This run uses the ASAP7 PDK with modified .lib files. The gates' delay, capacitance and power values were changed, so the results differ from those of the original ASAP7. The other PDK files (.lef, .gds, wire RC) are unchanged.

$ cat config.mk
export PLATFORM = asap7
export DESIGN_NAME = spk_event_packer
export DESIGN_NICKNAME = d
export VERILOG_FILES = /design/src/rtl/spk_event_packer.sv
export SDC_FILE = /design/constraint.sdc
export NUM_CORES = 2
export LEC_CHECK = 0
export CAP_MARGIN = 10
export CORE_MARGIN = 3
export CORE_UTILIZATION = 55
export CORNER = TC
export DETAILED_ROUTE_END_ITERATION = 12
export DONT_BUFFER_PORTS = 1
export GPL_TIMING_DRIVEN = 0
export PLACE_DENSITY = 0.73
export REMOVE_ABC_BUFFERS = 1
export SYNTH_ARGS = -nofsm -noshare
export SYNTH_HDL_FRONTEND = slang
export SYNTH_SLANG_ARGS = --single-unit
export TC_NLDM_LIB_FILES = /design/modified/asap7sc7p5t_AO_RVT_TT_nldm_211120.lib /design/modified/asap7sc7p5t_INVBUF_RVT_TT_nldm_220122.lib /design/modified/asap7sc7p5t_OA_RVT_TT_nldm_211120.lib /design/modified/asap7sc7p5t_SIMPLE_RVT_TT_nldm_211120.lib /design/modified/asap7sc7p5t_SEQ_RVT_TT_nldm_220123.lib
$ cat constraint.sdc
# times in ps, capacitances in fF
create_clock -name clk -period 935 [get_ports clk]
set_clock_uncertainty 5 [all_clocks]
set_input_delay 280.5 -clock clk [delete_from_list [all_inputs] [get_ports clk]]
set_output_delay 280.5 -clock clk [all_outputs]
set_load 2 [all_outputs]
$ cat src/rtl/spk_event_packer.sv
`default_nettype none
// ============================================================================
// Module   : spk_event_packer
// Brief    : Timestamps detected spike peaks with the running frame number,
//            queues them in a FIFO and emits each one as a 3-word packet.
// Revision : 1.0  initial release
// ============================================================================
module spk_event_packer #(
    parameter int FIFO_DEPTH = 16,
    parameter int CNT_W      = 16
) (
    input  logic                          clk,
    input  logic                          rst,
    input  logic                          pack_enable,
    input  logic                          valid_in,
    input  logic                          eof_in,
    input  logic [7:0]                    ch_in,
    input  logic [31:0]                   ch_unigroup_in,
    input  logic [31:0]                   v_in,
    input  logic                          is_peak_in,
    output logic                          m_valid,
    input  logic                          m_ready,
    output logic [31:0]                   m_data,
    output logic                          m_last,
    output logic [31:0]                   frame_no,
    output logic [CNT_W-1:0]              drop_cnt,
    output logic [$clog2(FIFO_DEPTH):0]   fifo_count
);

    localparam int c_AW = $clog2(FIFO_DEPTH);
    localparam int c_CW = c_AW + 1;
    localparam int c_EW = 95;
    // Entry layout: {frame[94:63], unigroup[31:8] at [62:39], ch[38:31], v[31:1] at [30:0]}
    localparam int c_FRM_LSB = 63;
    localparam int c_UG_LSB  = 39;
    localparam int c_CH_LSB  = 31;
    localparam logic [c_CW-1:0] c_DEPTH = c_CW'(FIFO_DEPTH);
    localparam logic [c_CW-1:0] c_ONE   = c_CW'(1);

    typedef enum logic [1:0] {
        IDLE = 2'd0,
        W0   = 2'd1,
        W1   = 2'd2,
        W2   = 2'd3
    } state_t;

    state_t                r_state;
    logic                  r_m_valid;
    logic                  r_m_last;
    logic [31:0]           r_m_data;
    logic [31:0]           r_frame;
    logic [CNT_W-1:0]      r_drop;
    logic [c_CW-1:0]       r_count;
    logic [c_AW-1:0]       r_wr_ptr;
    logic [c_AW-1:0]       r_rd_ptr;
    logic [c_EW-1:0]       r_mem [FIFO_DEPTH];

    logic                  w_push_req;
    logic                  w_pop;
    logic                  w_push_ok;
    logic [c_EW-1:0]       w_push_ent;
    logic [c_EW-1:0]       w_head;
    logic [c_EW-1:0]       w_next_head;
    logic [c_AW-1:0]       w_rd_ptr_inc;
    logic [c_CW-1:0]       w_count_next;
    logic                  w_unused;

    assign w_push_req   = valid_in & is_peak_in & pack_enable;
    assign w_pop        = r_m_valid & m_ready & (r_state == W2);
    assign w_push_ok    = w_push_req & ((r_count < c_DEPTH) | w_pop);
    assign w_push_ent   = {r_frame, ch_unigroup_in[31:8], ch_in, v_in[31:1]};
    assign w_rd_ptr_inc = r_rd_ptr + c_AW'(1);
    assign w_head       = r_mem[r_rd_ptr];
    // With a single entry left, the follow-on head is the entry being written this edge.
    assign w_next_head  = (r_count == c_ONE) ? w_push_ent : r_mem[w_rd_ptr_inc];
    assign w_count_next = r_count + c_CW'(w_push_ok) - c_CW'(w_pop);
    assign w_unused     = &{1'b0, v_in[0], ch_unigroup_in[7:0]};

    assign m_valid    = r_m_valid;
    assign m_data     = r_m_data;
    assign m_last     = r_m_last;
    assign frame_no   = r_frame;
    assign drop_cnt   = r_drop;
    assign fifo_count = r_count;

    always_ff @(posedge clk) begin
        if (w_push_ok) begin
            r_mem[r_wr_ptr] <= w_push_ent;
        end
    end

    always_ff @(posedge clk or posedge rst) begin
        if (rst) begin
            r_frame  <= '0;
            r_drop   <= '0;
            r_count  <= '0;
            r_wr_ptr <= '0;
            r_rd_ptr <= '0;
        end else begin
            if (valid_in && eof_in) begin
                r_frame <= r_frame + 32'd1;
            end
            if (w_push_req && !w_push_ok && (r_drop != '1)) begin
                r_drop <= r_drop + CNT_W'(1);
            end
            if (w_push_ok) begin
                r_wr_ptr <= r_wr_ptr + c_AW'(1);
            end
            if (w_pop) begin
                r_rd_ptr <= w_rd_ptr_inc;
            end
            r_count <= w_count_next;
        end
    end

    always_ff @(posedge clk or posedge rst) begin
        if (rst) begin
            r_state   <= IDLE;
            r_m_valid <= 1'b0;
            r_m_last  <= 1'b0;
            r_m_data  <= '0;
        end else begin
            case (r_state)
                IDLE: begin
                    if (r_count != '0) begin
                        r_state   <= W0;
                        r_m_valid <= 1'b1;
                        r_m_data  <= w_head[c_EW-1:c_FRM_LSB];
                    end
                end
                W0: begin
                    if (m_ready) begin
                        r_state  <= W1;
                        r_m_data <= {w_head[c_FRM_LSB-1:c_UG_LSB], w_head[c_UG_LSB-1:c_CH_LSB]};
                    end
                end
                W1: begin
                    if (m_ready) begin
                        r_state  <= W2;
                        r_m_last <= 1'b1;
                        r_m_data <= {w_head[c_CH_LSB-1:0], 1'b1};
                    end
                end
                W2: begin
                    if (m_ready) begin
                        r_m_last <= 1'b0;
                        if (w_count_next != '0) begin
                            r_state  <= W0;
                            r_m_data <= w_next_head[c_EW-1:c_FRM_LSB];
                        end else begin
                            r_state   <= IDLE;
                            r_m_valid <= 1'b0;
                            r_m_data  <= '0;
                        end
                    end
                end
                default: begin
                    r_state   <= IDLE;
                    r_m_valid <= 1'b0;
                    r_m_last  <= 1'b0;
                end
            endcase
        end
    end

endmodule
`default_nettype wire

$ cat asap7_excerpts/config.mk
# Some lines of asap7/config.mk
# The design's config.mk overrides what is set with ?=.
export DONT_USE_CELLS          = *x1p*_ASAP7* *xp*_ASAP7*
export DONT_USE_CELLS          += SDF* ICG*
export IO_PLACER_H             ?= M4
export IO_PLACER_V             ?= M5
export MIN_ROUTING_LAYER       ?= M2
export MIN_CLK_ROUTING_LAYER   ?= M4
export MAX_ROUTING_LAYER       ?= M7
$ cat asap7_excerpts/tech.lef
# Some lines of asap7/lef/asap7_tech_1x_201209.lef
LAYER M2
  TYPE ROUTING ;
  DIRECTION HORIZONTAL ;
  WIDTH 0.018 ;
  PITCH 0.045 0.036 ;
END M2
LAYER M3
  TYPE ROUTING ;
  DIRECTION VERTICAL ;
  PITCH 0.036 ;
  WIDTH 0.018 ;
END M3
LAYER M4
  TYPE ROUTING ;
  DIRECTION HORIZONTAL ;
  PITCH 0.048 ;
  WIDTH 0.024 ;
END M4
LAYER M5
  TYPE ROUTING ;
  DIRECTION VERTICAL ;
  PITCH 0.048 ;
  WIDTH 0.024 ;
END M5
LAYER M6
  TYPE ROUTING ;
  DIRECTION HORIZONTAL ;
  PITCH 0.064 ;
  WIDTH 0.032 ;
END M6
LAYER M7
  TYPE ROUTING ;
  DIRECTION VERTICAL ;
  PITCH 0.064 ;
  WIDTH 0.032 ;
  TYPE ROUTING ;
  DIRECTION VERTICAL ;
END M7
# Some lines of asap7/lef/asap7sc7p5t_28_R_1x_220121a.lef
SITE asap7sc7p5t
  CLASS CORE ;
  SIZE 0.054 BY 0.270 ;
END asap7sc7p5t
$ cat asap7_excerpts/setRC.tcl
# Some lines of asap7/setRC.tcl
# Resistance in kohm and capacitance in fF, per um of wire. Final timing uses extracted values instead.
set_layer_rc -layer M2 -resistance 4.62311E-02 -capacitance 1.84542E-01
set_layer_rc -layer M3 -resistance 3.63251E-02 -capacitance 1.53955E-01
set_layer_rc -layer M4 -resistance 2.03083E-02 -capacitance 1.89434E-01
set_layer_rc -layer M5 -resistance 1.93005E-02 -capacitance 1.71593E-01
set_layer_rc -layer M6 -resistance 1.18619E-02 -capacitance 1.76146E-01
set_layer_rc -layer M7 -resistance 1.25311E-02 -capacitance 1.47030E-01
set_wire_rc -signal -resistance 3.23151E-02 -capacitance 1.73323E-01
set_wire_rc -clock -resistance 5.13971E-02 -capacitance 1.44549E-01
$ cat asap7_excerpts/modified/cells.lib
/* modified .lib (not the original values) */
/* An excerpt, not the whole library; the values are the modified ones that the flow read. It holds,
   for a selection of cell families, the type with the most total area after synthesis. It also
   covers part of the worst setup path after synthesis. Some of that path's arcs have their delay
   table, with only the index points near the path's slews and loads. Where several tables fit an
   arc's edges, the slowest sets its delay; tables that set no delay on this path are left out.
   Further tables are examples, with their first few index points only. All files have the units and
   conditions of the first. Everything else is left out. */
/* /design/modified/asap7sc7p5t_AO_RVT_TT_nldm_211120.lib (modified) */
library (asap7sc7p5t_AO_RVT_TT_nldm_211120) {
  delay_model : table_lookup;
  capacitive_load_unit (1,ff);
  leakage_power_unit : "1pW";
  time_unit : "1ps";
  voltage_unit : "1V";
  input_threshold_pct_fall : 50;
  input_threshold_pct_rise : 50;
  nom_voltage : 0.7;
  output_threshold_pct_fall : 50;
  output_threshold_pct_rise : 50;
  slew_lower_threshold_pct_fall : 10;
  slew_lower_threshold_pct_rise : 10;
  slew_upper_threshold_pct_fall : 90;
  slew_upper_threshold_pct_rise : 90;
  lu_table_template (delay_template_7x7_x1) {
    variable_1 : input_net_transition;
    variable_2 : total_output_net_capacitance;
  }
  cell (AO21x1_ASAP7_75t_R) {
    area : 0.08748;
    leakage_power () {
      value : 212.333;
    }
    pin (Y) {
      direction : output;
      function : "(A1 * A2) + (B)";
      max_capacitance : 46.08;
      timing () {
        related_pin : "A2";
        timing_sense : positive_unate;
        timing_type : combinational;
        cell_fall (delay_template_7x7_x1) {
          index_1 ("10, 20, 40");
          index_2 ("0.72, 1.44");
          values ( \
            "31.9038, 36.6454", \
            "36.6416, 41.3701", \
            "44.3935, 49.325" \
          );
        }
      }
    }
    pin (A1) {
      direction : input;
      capacitance : 0.594947;
    }
    pin (A2) {
      direction : input;
      capacitance : 0.609921;
    }
    pin (B) {
      direction : input;
      capacitance : 0.610689;
    }
  }
}
/* /design/modified/asap7sc7p5t_INVBUF_RVT_TT_nldm_220122.lib (modified) */
library (asap7sc7p5t_INVBUF_RVT_TT_nldm_211120) {
  lu_table_template (delay_template_7x7_x1) {
    variable_1 : input_net_transition;
    variable_2 : total_output_net_capacitance;
  }
  cell (BUFx2_ASAP7_75t_R) {
    area : 0.0729;
    leakage_power () {
      value : 171.897;
    }
    pin (Y) {
      direction : output;
      function : "A";
      max_capacitance : 92.16;
    }
    pin (A) {
      direction : input;
      capacitance : 0.427423;
    }
  }
  cell (BUFx3_ASAP7_75t_R) {
    area : 0.08748;
    pin (Y) {
      direction : output;
      function : "A";
      max_capacitance : 92.16;
      timing () {
        related_pin : "A";
        timing_sense : positive_unate;
        timing_type : combinational;
        cell_fall (delay_template_7x7_x1) {
          index_1 ("5, 10, 20");
          index_2 ("2.88, 5.76");
          values ( \
            "31.1301, 37.3319", \
            "33.9346, 40.1339", \
            "39.9901, 46.1551" \
          );
        }
      }
    }
    pin (A) {
      direction : input;
      capacitance : 0.503672;
    }
  }
  cell (INVx1_ASAP7_75t_R) {
    area : 0.04374;
    leakage_power () {
      value : 68.5528;
    }
    pin (Y) {
      direction : output;
      function : "!A";
      max_capacitance : 46.08;
      timing () {
        related_pin : "A";
        timing_sense : negative_unate;
        timing_type : combinational;
        cell_fall (delay_template_7x7_x1) {
          index_1 ("20, 40, 80");
          index_2 ("1.44, 2.88");
          values ( \
            "21.8001, 29.9948", \
            "29.0508, 40.0706", \
            "38.6602, 54.1105" \
          );
        }
      }
    }
    pin (A) {
      direction : input;
      capacitance : 0.557935;
    }
  }
}
/* /design/modified/asap7sc7p5t_OA_RVT_TT_nldm_211120.lib (modified) */
library (asap7sc7p5t_OA_RVT_TT_nldm_211120) {
  lu_table_template (delay_template_7x7_x1) {
    variable_1 : input_net_transition;
    variable_2 : total_output_net_capacitance;
  }
  power_lut_template (power_template_7x7_x1) {
    variable_1 : input_transition_time;
    variable_2 : total_output_net_capacitance;
  }
  cell (OA21x2_ASAP7_75t_R) {
    area : 0.10206;
    leakage_power () {
      value : 305.854;
    }
    pin (Y) {
      direction : output;
      function : "(A1 * B) + (A2 * B)";
      max_capacitance : 92.16;
      timing () {
        related_pin : "A2";
        timing_sense : positive_unate;
        timing_type : combinational;
        cell_fall (delay_template_7x7_x1) {
          index_1 ("20, 40");
          index_2 ("2.88, 5.76");
          values ( \
            "40.2928, 47.5832", \
            "47.9618, 55.2831" \
          );
        }
      }
      internal_power () {
        related_pin : "B";
        when : "(!A1 * A2)";
        rise_power (power_template_7x7_x1) {
          index_1 ("5, 10, 20");
          index_2 ("1.44, 2.88, 5.76");
          values ( \
            "0.121859, 0.127747, 0.133722", \
            "0.119261, 0.124972, 0.131099", \
            "0.116325, 0.118969, 0.125624" \
          );
        }
      }
    }
    pin (A1) {
      direction : input;
      capacitance : 0.576871;
    }
    pin (A2) {
      direction : input;
      capacitance : 0.608287;
    }
    pin (B) {
      direction : input;
      capacitance : 0.59556;
    }
  }
}
/* /design/modified/asap7sc7p5t_SIMPLE_RVT_TT_nldm_211120.lib (modified) */
library (asap7sc7p5t_SIMPLE_RVT_TT_nldm_211120) {
  lu_table_template (delay_template_7x7_x1) {
    variable_1 : input_net_transition;
    variable_2 : total_output_net_capacitance;
  }
  power_lut_template (power_template_7x7_x1) {
    variable_1 : input_transition_time;
    variable_2 : total_output_net_capacitance;
  }
  cell (AND2x2_ASAP7_75t_R) {
    area : 0.08748;
    leakage_power () {
      value : 230.67;
    }
    pin (Y) {
      direction : output;
      function : "(A * B)";
      max_capacitance : 92.16;
    }
    pin (A) {
      direction : input;
      capacitance : 0.381828;
    }
    pin (B) {
      direction : input;
      capacitance : 0.415794;
    }
  }
  cell (AND4x1_ASAP7_75t_R) {
    area : 0.10206;
    pin (Y) {
      direction : output;
      function : "(A * B * C * D)";
      max_capacitance : 46.08;
      timing () {
        related_pin : "C";
        timing_sense : positive_unate;
        timing_type : combinational;
        cell_rise (delay_template_7x7_x1) {
          index_1 ("20, 40");
          index_2 ("0.72, 1.44");
          values ( \
            "32.9321, 37.2031", \
            "36.3744, 40.6855" \
          );
        }
      }
    }
    pin (A) {
      direction : input;
      capacitance : 0.46975;
    }
    pin (B) {
      direction : input;
      capacitance : 0.436492;
    }
    pin (C) {
      direction : input;
      capacitance : 0.43395;
    }
    pin (D) {
      direction : input;
      capacitance : 0.448545;
    }
  }
  cell (FAx1_ASAP7_75t_R) {
    area : 0.20412;
    leakage_power () {
      value : 282.211;
    }
    pin (CON) {
      direction : output;
      function : "(!A * !B) + (!A * !CI) + (!B * !CI)";
      max_capacitance : 46.08;
      timing () {
        related_pin : "B";
        timing_sense : negative_unate;
        timing_type : combinational;
        when : "(!A * CI)";
        cell_rise (delay_template_7x7_x1) {
          index_1 ("10, 20, 40, 80");
          index_2 ("0.72, 1.44, 2.88");
          values ( \
            "24.6762, 31.2081, 43.9993", \
            "28.1917, 34.7852, 47.5839", \
            "35.1645, 41.8756, 54.676", \
            "45.7714, 54.6402, 69.63" \
          );
        }
      }
    }
    pin (SN) {
      direction : output;
      function : "(A * B * !CI) + (A * !B * CI) + (!A * B * CI) + (!A * !B * !CI)";
      max_capacitance : 46.08;
    }
    pin (A) {
      direction : input;
      capacitance : 1.62599;
    }
    pin (B) {
      direction : input;
      capacitance : 1.77707;
    }
    pin (CI) {
      direction : input;
      capacitance : 1.33007;
    }
  }
  cell (NAND2x1_ASAP7_75t_R) {
    area : 0.08748;
    leakage_power () {
      value : 157.837;
    }
    pin (Y) {
      direction : output;
      function : "(!A) + (!B)";
      max_capacitance : 46.08;
      internal_power () {
        related_pin : "B";
        rise_power (power_template_7x7_x1) {
          index_1 ("5, 10");
          index_2 ("0.72, 1.44");
          values ( \
            "0.0988865, 0.10282", \
            "0.0949962, 0.0980781" \
          );
        }
      }
    }
    pin (A) {
      direction : input;
      capacitance : 1.109;
    }
    pin (B) {
      direction : input;
      capacitance : 1.10917;
    }
  }
  cell (NAND3x1_ASAP7_75t_R) {
    area : 0.16038;
    pin (Y) {
      direction : output;
      function : "(!A) + (!B) + (!C)";
      max_capacitance : 46.08;
      timing () {
        related_pin : "C";
        timing_sense : negative_unate;
        timing_type : combinational;
        cell_rise (delay_template_7x7_x1) {
          index_1 ("5, 10");
          index_2 ("0.72, 1.44");
          values ( \
            "23.0726, 27.9333", \
            "25.7368, 30.7211" \
          );
        }
      }
    }
    pin (A) {
      direction : input;
      capacitance : 1.44881;
    }
    pin (B) {
      direction : input;
      capacitance : 1.41157;
    }
    pin (C) {
      direction : input;
      capacitance : 1.35296;
    }
  }
  cell (NOR2x1_ASAP7_75t_R) {
    area : 0.08748;
    leakage_power () {
      value : 146.892;
    }
    pin (Y) {
      direction : output;
      function : "(!A * !B)";
      max_capacitance : 46.08;
      timing () {
        related_pin : "A";
        timing_sense : negative_unate;
        timing_type : combinational;
        cell_rise (delay_template_7x7_x1) {
          index_1 ("5, 10");
          index_2 ("0.72, 1.44, 2.88");
          values ( \
            "12.4398, 16.2004, 23.6087", \
            "14.4552, 18.2454, 25.6922" \
          );
        }
      }
    }
    pin (A) {
      direction : input;
      capacitance : 1.01137;
    }
    pin (B) {
      direction : input;
      capacitance : 1.02735;
    }
  }
  cell (OR3x1_ASAP7_75t_R) {
    area : 0.08748;
    leakage_power () {
      value : 116.568;
    }
    pin (Y) {
      direction : output;
      function : "(A) + (B) + (C)";
      max_capacitance : 46.08;
      timing () {
        related_pin : "A";
        timing_sense : positive_unate;
        timing_type : combinational;
        cell_rise (delay_template_7x7_x1) {
          index_1 ("5, 10, 20");
          index_2 ("0.72, 1.44");
          values ( \
            "15.8326, 19.4743", \
            "17.8267, 21.4615", \
            "21.2479, 24.8916" \
          );
        }
      }
    }
    pin (A) {
      direction : input;
      capacitance : 0.514613;
    }
    pin (B) {
      direction : input;
      capacitance : 0.481164;
    }
    pin (C) {
      direction : input;
      capacitance : 0.481413;
    }
  }
  cell (TIEHIx1_ASAP7_75t_R) {
    area : 0.04374;
    leakage_power () {
      value : 1.50815;
    }
    pin (H) {
      direction : output;
      function : "1";
    }
  }
  cell (XNOR2x2_ASAP7_75t_R) {
    area : 0.16038;
    leakage_power () {
      value : 373.728;
    }
    pin (Y) {
      direction : output;
      function : "(A * B) + (!A * !B)";
      max_capacitance : 92.16;
      timing () {
        related_pin : "A";
        timing_sense : positive_unate;
        timing_type : combinational;
        when : "B";
        cell_rise (delay_template_7x7_x1) {
          index_1 ("5, 10");
          index_2 ("1.44, 2.88");
          values ( \
            "29.7177, 34.733", \
            "31.2845, 36.2992" \
          );
        }
      }
    }
    pin (A) {
      direction : input;
      capacitance : 1.06019;
    }
    pin (B) {
      direction : input;
      capacitance : 1.02498;
    }
  }
}
/* /design/modified/asap7sc7p5t_SEQ_RVT_TT_nldm_220123.lib (modified) */
library (asap7sc7p5t_SEQ_RVT_TT_nldm_220123) {
  lu_table_template (delay_template_7x7) {
    variable_1 : input_net_transition;
    variable_2 : total_output_net_capacitance;
  }
  power_lut_template (passive_power_template_7x1) {
    variable_1 : input_transition_time;
  }
  cell (DFFHQNx1_ASAP7_75t_R) {
    area : 0.2916;
    leakage_power () {
      value : 434.203;
    }
    pin (QN) {
      direction : output;
      function : "IQN";
      max_capacitance : 46.08;
      timing () {
        related_pin : "CLK";
        timing_sense : non_unate;
        timing_type : rising_edge;
        cell_rise (delay_template_7x7) {
          index_1 ("5, 10");
          index_2 ("0.72, 1.44, 2.88");
          values ( \
            "71.2661, 78.6729, 90.7362", \
            "73.8892, 81.3043, 93.3703" \
          );
        }
      }
    }
    pin (CLK) {
      direction : input;
      capacitance : 0.422515;
      internal_power () {
        when : "(!D * !QN)";
        fall_power (passive_power_template_7x1) {
          index_1 ("5, 10");
          values ( \
            "0.361517, 0.359355" \
          );
        }
      }
    }
    pin (D) {
      direction : input;
      capacitance : 0.497352;
    }
    ff (IQN,IQNN) {
      clocked_on : "CLK";
      next_state : "!D";
    }
  }
}
Results with the modified .lib:
; ---- Word-level counts from Yosys, hierarchy flattened
; Memories as Yosys holds them, arrays and structs flattened.
; Index checks and enable logic that the tools add are counted.
[word_totals]
regBits = 97
ram_bits = 1520
out_inout_bits = 87
mem_count = 1
[op_classes]
n_addsub = 6
n_lt_le_gt_ge = 1
eq_ne = 10
muxes = 22
n_bitwise = 6
n_reduce_logical = 12
[mem_list]
columns = name, depth, width, read_ports, rd_ports_with_merged_regs, write_ports, line_no
row1 = r_mem, 16, 95, 2, 0, 1, 56  ; logic [c_EW-1:0] r_mem [FIFO_DEPTH];
[ops]
columns = operator, n
row1 = two-way mux 32 bit, 5
row2 = case mux 32 bit (4 select lines), 1
row3 = two-way mux 95 bit, 1
row4 = "adder 32 x 1 -> 32 bit, second input constant", 1
row5 = "adder 16 x 1 -> 16 bit, second input constant", 1
row6 = "inequality test 16 bit, second input constant", 1
row7 = "inequality test 2 bit, second input constant", 5
row8 = nonzero test 5 bit, 2
row9 = "adder 4 x 1 -> 4 bit, second input constant", 2
row10 = two-way mux 1 bit, 8
row11 = two-way mux 2 bit, 4
row12 = case mux 2 bit (4 select lines), 1
row13 = AND reduction 4 bit, 2
row14 = adder 5 x 1 -> 5 bit, 1
row15 = bitwise AND 1 bit, 5
row16 = "== test 5 x 1 -> 1 bit, second input constant", 1
row17 = "< comparator 5 bit, second input constant", 1
row18 = subtractor 5 x 1 -> 5 bit, 1
row19 = "== test 2 bit, second input constant", 2
row20 = case mux 1 bit (2 select lines), 2
row21 = nonzero test 2 bit, 2
row22 = logical AND 1 bit, 3
row23 = AND reduction 3 bit, 1
row24 = "== test 2 x 1 -> 1 bit, second input constant", 1
row25 = other kinds (3), 3

; ---- Logic depth before layout (Yosys ltp)
[depth]
ltp_word = 10
mapped_depth = 16

; ---- Least setup slack after synthesis
; No wires, ideal clock.
[synth_timing]
path_kind = input-to-reg
from = input is_peak_in
to = register r_m_data[2], in the netlist m_data[2]
setup_ps = 11.7
arrival_time_ps = 877.0
t_required_ps = 918.3
path_slack_ps = 41.3
path_stages = 15
n_path_buf = 3
cell_sequence = NAND3x1 > AND4x1 > BUFx2 > AO21x1 > NAND2x1 > FAx1 > BUFx2 > INVx1 > OA211x2 > AO21x1 > AO221x1 > OA21x2 > AND2x4 > BUFx3 > AO222x2
[synth_between]
elab_chain_len = 9
[synth_rtl]
columns = item, line_no
row1 = "start, declared", 20  ; input logic is_peak_in,
row2 = bitwise AND 1 bit (2 in series), 68  ; assign w_push_req = valid_in & is_peak_in & pack_enable;
row3 = bitwise AND 1 bit, 70  ; assign w_push_ok = w_push_req & ((r_count < c_DEPTH) | w_pop);
row4 = adder 5 x 1 -> 5 bit, 76  ; assign w_count_next = r_count + c_CW'(w_push_ok) - c_CW'(w_pop);
row5 = subtractor 5 x 1 -> 5 bit, 76
row6 = nonzero test 5 bit, 147  ; if (w_count_next != '0) begin
row7 = two-way mux 32 bit, 147
row8 = two-way mux 32 bit, 145  ; if (m_ready) begin
row9 = case mux 32 bit (4 select lines), 123  ; case (r_state)
row10 = "end signal, assigned", 128  ; r_m_data <= w_head[c_EW-1:c_FRM_LSB];
row11 = "end signal, assigned", 134  ; r_m_data <= {w_head[c_FRM_LSB-1:c_UG_LSB], w_head[c_UG_LSB-1:c_CH_LSB]};
row12 = "end signal, assigned", 149  ; r_m_data <= w_next_head[c_EW-1:c_FRM_LSB];
row13 = "end, declared", 50  ; logic [31:0] r_m_data;
; No other way between the ends. The select of a mux whose other input is x is not followed.
; A chain may end at the register's enable or synchronous reset.

; ---- Worst setup path after layout
[layout_timing]
from = register r_rd_ptr[0]
to = register r_m_data[8], in the netlist m_data[8]
[layout_between]
elab_chain_len = 6
elab_cells_between_ends = 9
classes_between = add/sub (1) / mux (7) / memory (1)
[layout_rtl]
columns = item, line_no
row1 = "start, declared", 55  ; logic [c_AW-1:0] r_rd_ptr;
row2 = "start signal, assigned", 110  ; r_rd_ptr <= w_rd_ptr_inc;
row3 = adder 4 x 1 -> 4 bit, 72  ; assign w_rd_ptr_inc = r_rd_ptr + c_AW'(1);
row4 = memory read (16 x 95 bit) (*), -
row5 = two-way mux 95 bit, 75  ; assign w_next_head = (r_count == c_ONE) ? w_push_ent : r_mem[w_rd_ptr_inc];
row6 = two-way mux 32 bit, 147
row7 = two-way mux 32 bit, 145
row8 = case mux 32 bit (4 select lines) (*), 123
; Mark *: on every way between the ends. The rest lies on a longest branch, timed or not. The select of a mux whose other input is x is not followed.

; ---- The excerpt's cells in the synthesized netlist
[synth_cells_by_type]
columns = lib_cell, n, area_um2
row1 = DFFHQNx1, 1520, 443.232
row2 = NAND2x1, 1294, 113.199
row3 = OA21x2, 904, 92.262
row4 = AO21x1, 1053, 92.116
row5 = NOR2x1, 533, 46.627
row6 = BUFx2, 603, 43.959
row7 = AND2x2, 393, 34.380
row8 = OR3x1, 307, 26.856
row9 = INVx1, 592, 25.894
row10 = BUFx3, 197, 17.234
row11 = XNOR2x2, 48, 7.698
row12 = AND4x1, 24, 2.449
row13 = NAND3x1, 2, 0.321
row14 = FAx1, 1, 0.204
row15 = TIEHIx1, 1, 0.044
row16 = other types (37), 1670, 217.825
row17 = all cells, 9142, 1164.300

; ---- Slew, load and delay along the worst setup path after synthesis
; No wires, ideal clock.
[synth_launch]
path_kind = input-to-reg
port_arrival_ps = 280.5
[synth_path_arcs]
columns = lib_cell, pins, edges, input_slew_ps, output_load_fF, arc_delay_ps
row1 = NAND3x1, C->Y, fall->rise, 0.0, 0.91, 21.6
row2 = AND4x1, C->Y, rise->rise, 33.0, 0.43, 33.4
row3 = BUFx2, A->Y, rise->rise, 13.2, 1.93, 34.9
row4 = AO21x1, B->Y, rise->rise, 21.1, 2.13, 38.7
row5 = NAND2x1, B->Y, rise->fall, 36.4, 1.78, 28.4
row6 = FAx1, B->CON, fall->rise, 35.0, 0.43, 30.7
row7 = BUFx2, A->Y, rise->rise, 42.7, 4.28, 56.9
row8 = INVx1, A->Y, rise->fall, 38.5, 1.46, 28.6
row9 = OA211x2, A2->Y, fall->fall, 31.2, 0.61, 47.3
row10 = AO21x1, A2->Y, fall->fall, 16.9, 0.88, 36.2
row11 = AO221x1, A1->Y, fall->fall, 17.3, 1.60, 56.1
row12 = OA21x2, A2->Y, fall->fall, 29.0, 3.48, 45.3
row13 = AND2x4, B->Y, fall->fall, 23.3, 4.54, 27.2
row14 = BUFx3, A->Y, fall->fall, 13.2, 5.52, 41.6
row15 = AO222x2, C2->Y, fall->fall, 28.0, 0.50, 69.6
[synth_capture]
arrival_time_ps = 877.0
t_required_ps = 918.3
path_slack_ps = 41.3

Results with the modified .lib:
==> qor.txt <==
Synth area leaders = DFFHQNx1, NAND2x1, OA21x2, AO21x1, OA211x2
Clk sinks = 1,617
Starting DRT DRC Count = 2,156
Final period utilization = 100.2%
Layout Nets = 9,149
Vias per cell = 8.973
Vias in the first global route = 74,429
Critical Path Fanout Max = 77
Cells after DPL = 9,361
Max frequency = 1.067 GHz
Post-Syn Instances = 9,142
Initial Util = 55.53%
Setup ws final = -1.837 ps
Clk slew on worst S/H paths = 25 ps
Top-Level Pins = 166
Placement Setup Slack = -128.7 ps
Setup slack, reg-to-reg = -2 ps
Die width = 52.01 um
Top-area cell type share of the netlist area = 38.07%
Area Overhead vs Synth = 8.706%
Num rows = 169
Fin. Hold Viols = 0
Post-synth top area cell = DFFHQNx1
Clock latency on the worst-skew pair = 179 ps
Reg2reg end = m_data[8]$_DFFE_PP0P_
Worst-case clock buffer depth = 3
GPL Wtd Cong = 0.5692
Leakage = 2178 nW
Reg2Reg Depth = 13
YS warnings = 1
Most frequent cell after synthesis = DFFHQNx1
I/O Buffers = 0
RSZ-0062 raised after global routing = no
WP data arrival = 1089 ps
Synth Flop Type = DFFHQNx1
Post-synthesis register bit count = 1,617
DRC violations left = 0
Largest net degree at the start of global routing = 85
Worst setup EP type = flop
CTS tree = built
Max-Cap Viols = 0
DRT Pass-1 Iters = 7
CTS buffer count = 100
Distinct cells, synth = 52
Fin area = 1266 um2
GRT overflow = 0
Antenna-violating nets left = 0
GRT Resource Usage Total = 13.73%
Seq/Total Area, Yosys = 41.23%
Syn_area_per_cell = 0.1274 um2
Post-layout util = 60.36%
Tmin final = 936.8 ps
Post-Syn Area = 1164 um2
Layout Cells excl Fill = 9,579
Hold/Removal Path Class = input port to asynchronous set/reset pin
CTS H-Tree Depth = 3
Status = complete, but fails checks
Routed vias = 85,951
Core box area = 2097 um2
Final Max Slew Viols = 0
Worst r2r src = r_rd_ptr[0]$_DFFE_PP0P_
Setup violators final = 1
Slew @ Worst Pin = 314.3 ps
Die ar. = 2705 um2
Failing checks = setup timing
WL/cell = 3.390 um
DIE HEIGHT = 52.01 um
Routed WL = 32.47 mm
Root Buffer = BUFx16f
Crit path launch type = flop
Slew margin rel. = 1.782%
Critical path type = flop to flop
IR drop worst, VDD = 2308 uV
Layout cell share with drive strength beyond 1 = 32.58%
FFs w/ async S/R, synth = 5.999%
Critical path launch point = r_rd_ptr[0]$_DFFE_PP0P_
Diode count = 0
Hold WS = 80.64 ps
DP HPWL = 22.65 mm
First-pass GRT wire length = 46.23 mm
PwrDens = 5619 nW/um2
WP data required = 1087 ps
Placed Area = 1210 um2
Post-synth top cells = DFFHQNx1, NAND2x1, AO21x1
worst max-delay path by stage:
stage                                        end  slack, ps  cells past startpoint
after floorplan            m_data[5]$_DFFE_PP0P_     -10420                      7
after global placement    m_data[11]$_DFFE_PP0P_     -16344                      7
after detailed placement  r_mem[1][77]$_DFFE_PP_       -129                     15
after CTS                 r_mem[1][77]$_DFFE_PP_          2                     17
after global routing       m_data[8]$_DFFE_PP0P_        0.6                     13
final                      m_data[8]$_DFFE_PP0P_         -2                     13
placed cells by master (no fill, tap or decap), drive strengths merged:
cell type,n
OR5,7
OR2,161
AOI221,1
NOR2,534
AOI211,12
AOI22,22
AO21,1053
AOI21,40
OAI22,26
OA221,1
OA222,4
AO32,47
BUF,738
OR4,68
AO222,20
DFFASRHQN,97
NAND2,1301
OA22,49
OR3,307
FA,1
NOR3,2
OAI21,48
OA21,904
OA33,4
AO211,3
AO221,58
AO33,14
XNOR2,48
OA31,1
INV,650
TIEHI,97
AND3,263
DFFHQN,1520
OA211,566
AND2,394
CKINVDC,4
AND4,24
NAND3,2
AO22,65
logic make-up (layout without fill, tap and decap cells):
logic type | Yosys count | count (layout) | share of synthesized area (%)
flip-flops | 1617 | 1617 | 41.23
adder cells (fa/ha/maj) | 1 | 1 | 0.01753
AO/OA/AOI/OAI | 2938 | 2938 | 26.42
XOR/XNOR | 48 | 48 | 0.6612
other | 1 | 97 | 0.003757
AND/OR/NAND/NOR | 3062 | 3063 | 23.22
buffers and inverters | 1475 | 1392 | 8.459
layer usage:
metal,track usage (%),wire (um),vias up
M6,0,26,8
M4,4.816,5177,639
M2,30.87,10640,47509
M7,0,14,-
M5,2.909,1073,32
M3,28.12,15540,7172
M1,-,-,30591
state kept, by name (all words and copies together) (netlist names):
register,count
drop_cnt,16
fifo_count,5
frame_no,32
m_data,32
m_last,1
m_valid,1
r_mem,1520
r_rd_ptr,4
r_state,2
r_wr_ptr,4
critical path, stage by stage, from the launching register on:
cell and delay [ps]:
DFFASRHQNx1 115, BUFx6f 59, BUFx6f 49, BUFx6f 49, BUFx6f 45, BUFx6f 43
INVx13 28, BUFx16f 69, AND2x6 81, AO32x1 82, OR4x1 52, OA211x2 52
OA211x2 54, AO221x1 49
final cells by class:
class,instances,area [um2]
Sequential cell,1617,480.0
Timing Repair Buffer,605,104.2
Tap cell,423,12.33
Inverter,598,26.71
Fill cell,9941,831.2
Clock inverter,56,5.672
Tie cell,97,4.243
Multi-Input combinational cell,6050,586.3
Clock buffer,133,46.16
per-stage QoR:
step,power [mW],setup TNS [ps]
after detailed placement,5.792,-2823
after global routing,7.323,0
final,7.112,-1.837
after global placement,4.568,-1343210
after CTS,7.040,0
after floorplan,4.347,-478846
power by group:
part	leakage (nW)	internal [mW]	switching, mW
registers	656	1.88	0.382
logic	1420	1.46	2.12
clock network	101	0.558	0.711
repair_timing:
item,4_1_cts,5_1_grt
setup endpoints to repair,37,23
gates resized for setup,7,2
hold buffers,0,0
setup buffers,6,18
cloned,5,2
pin swaps,2,6
No activity file was read; power rests on OpenSTA's default activity.
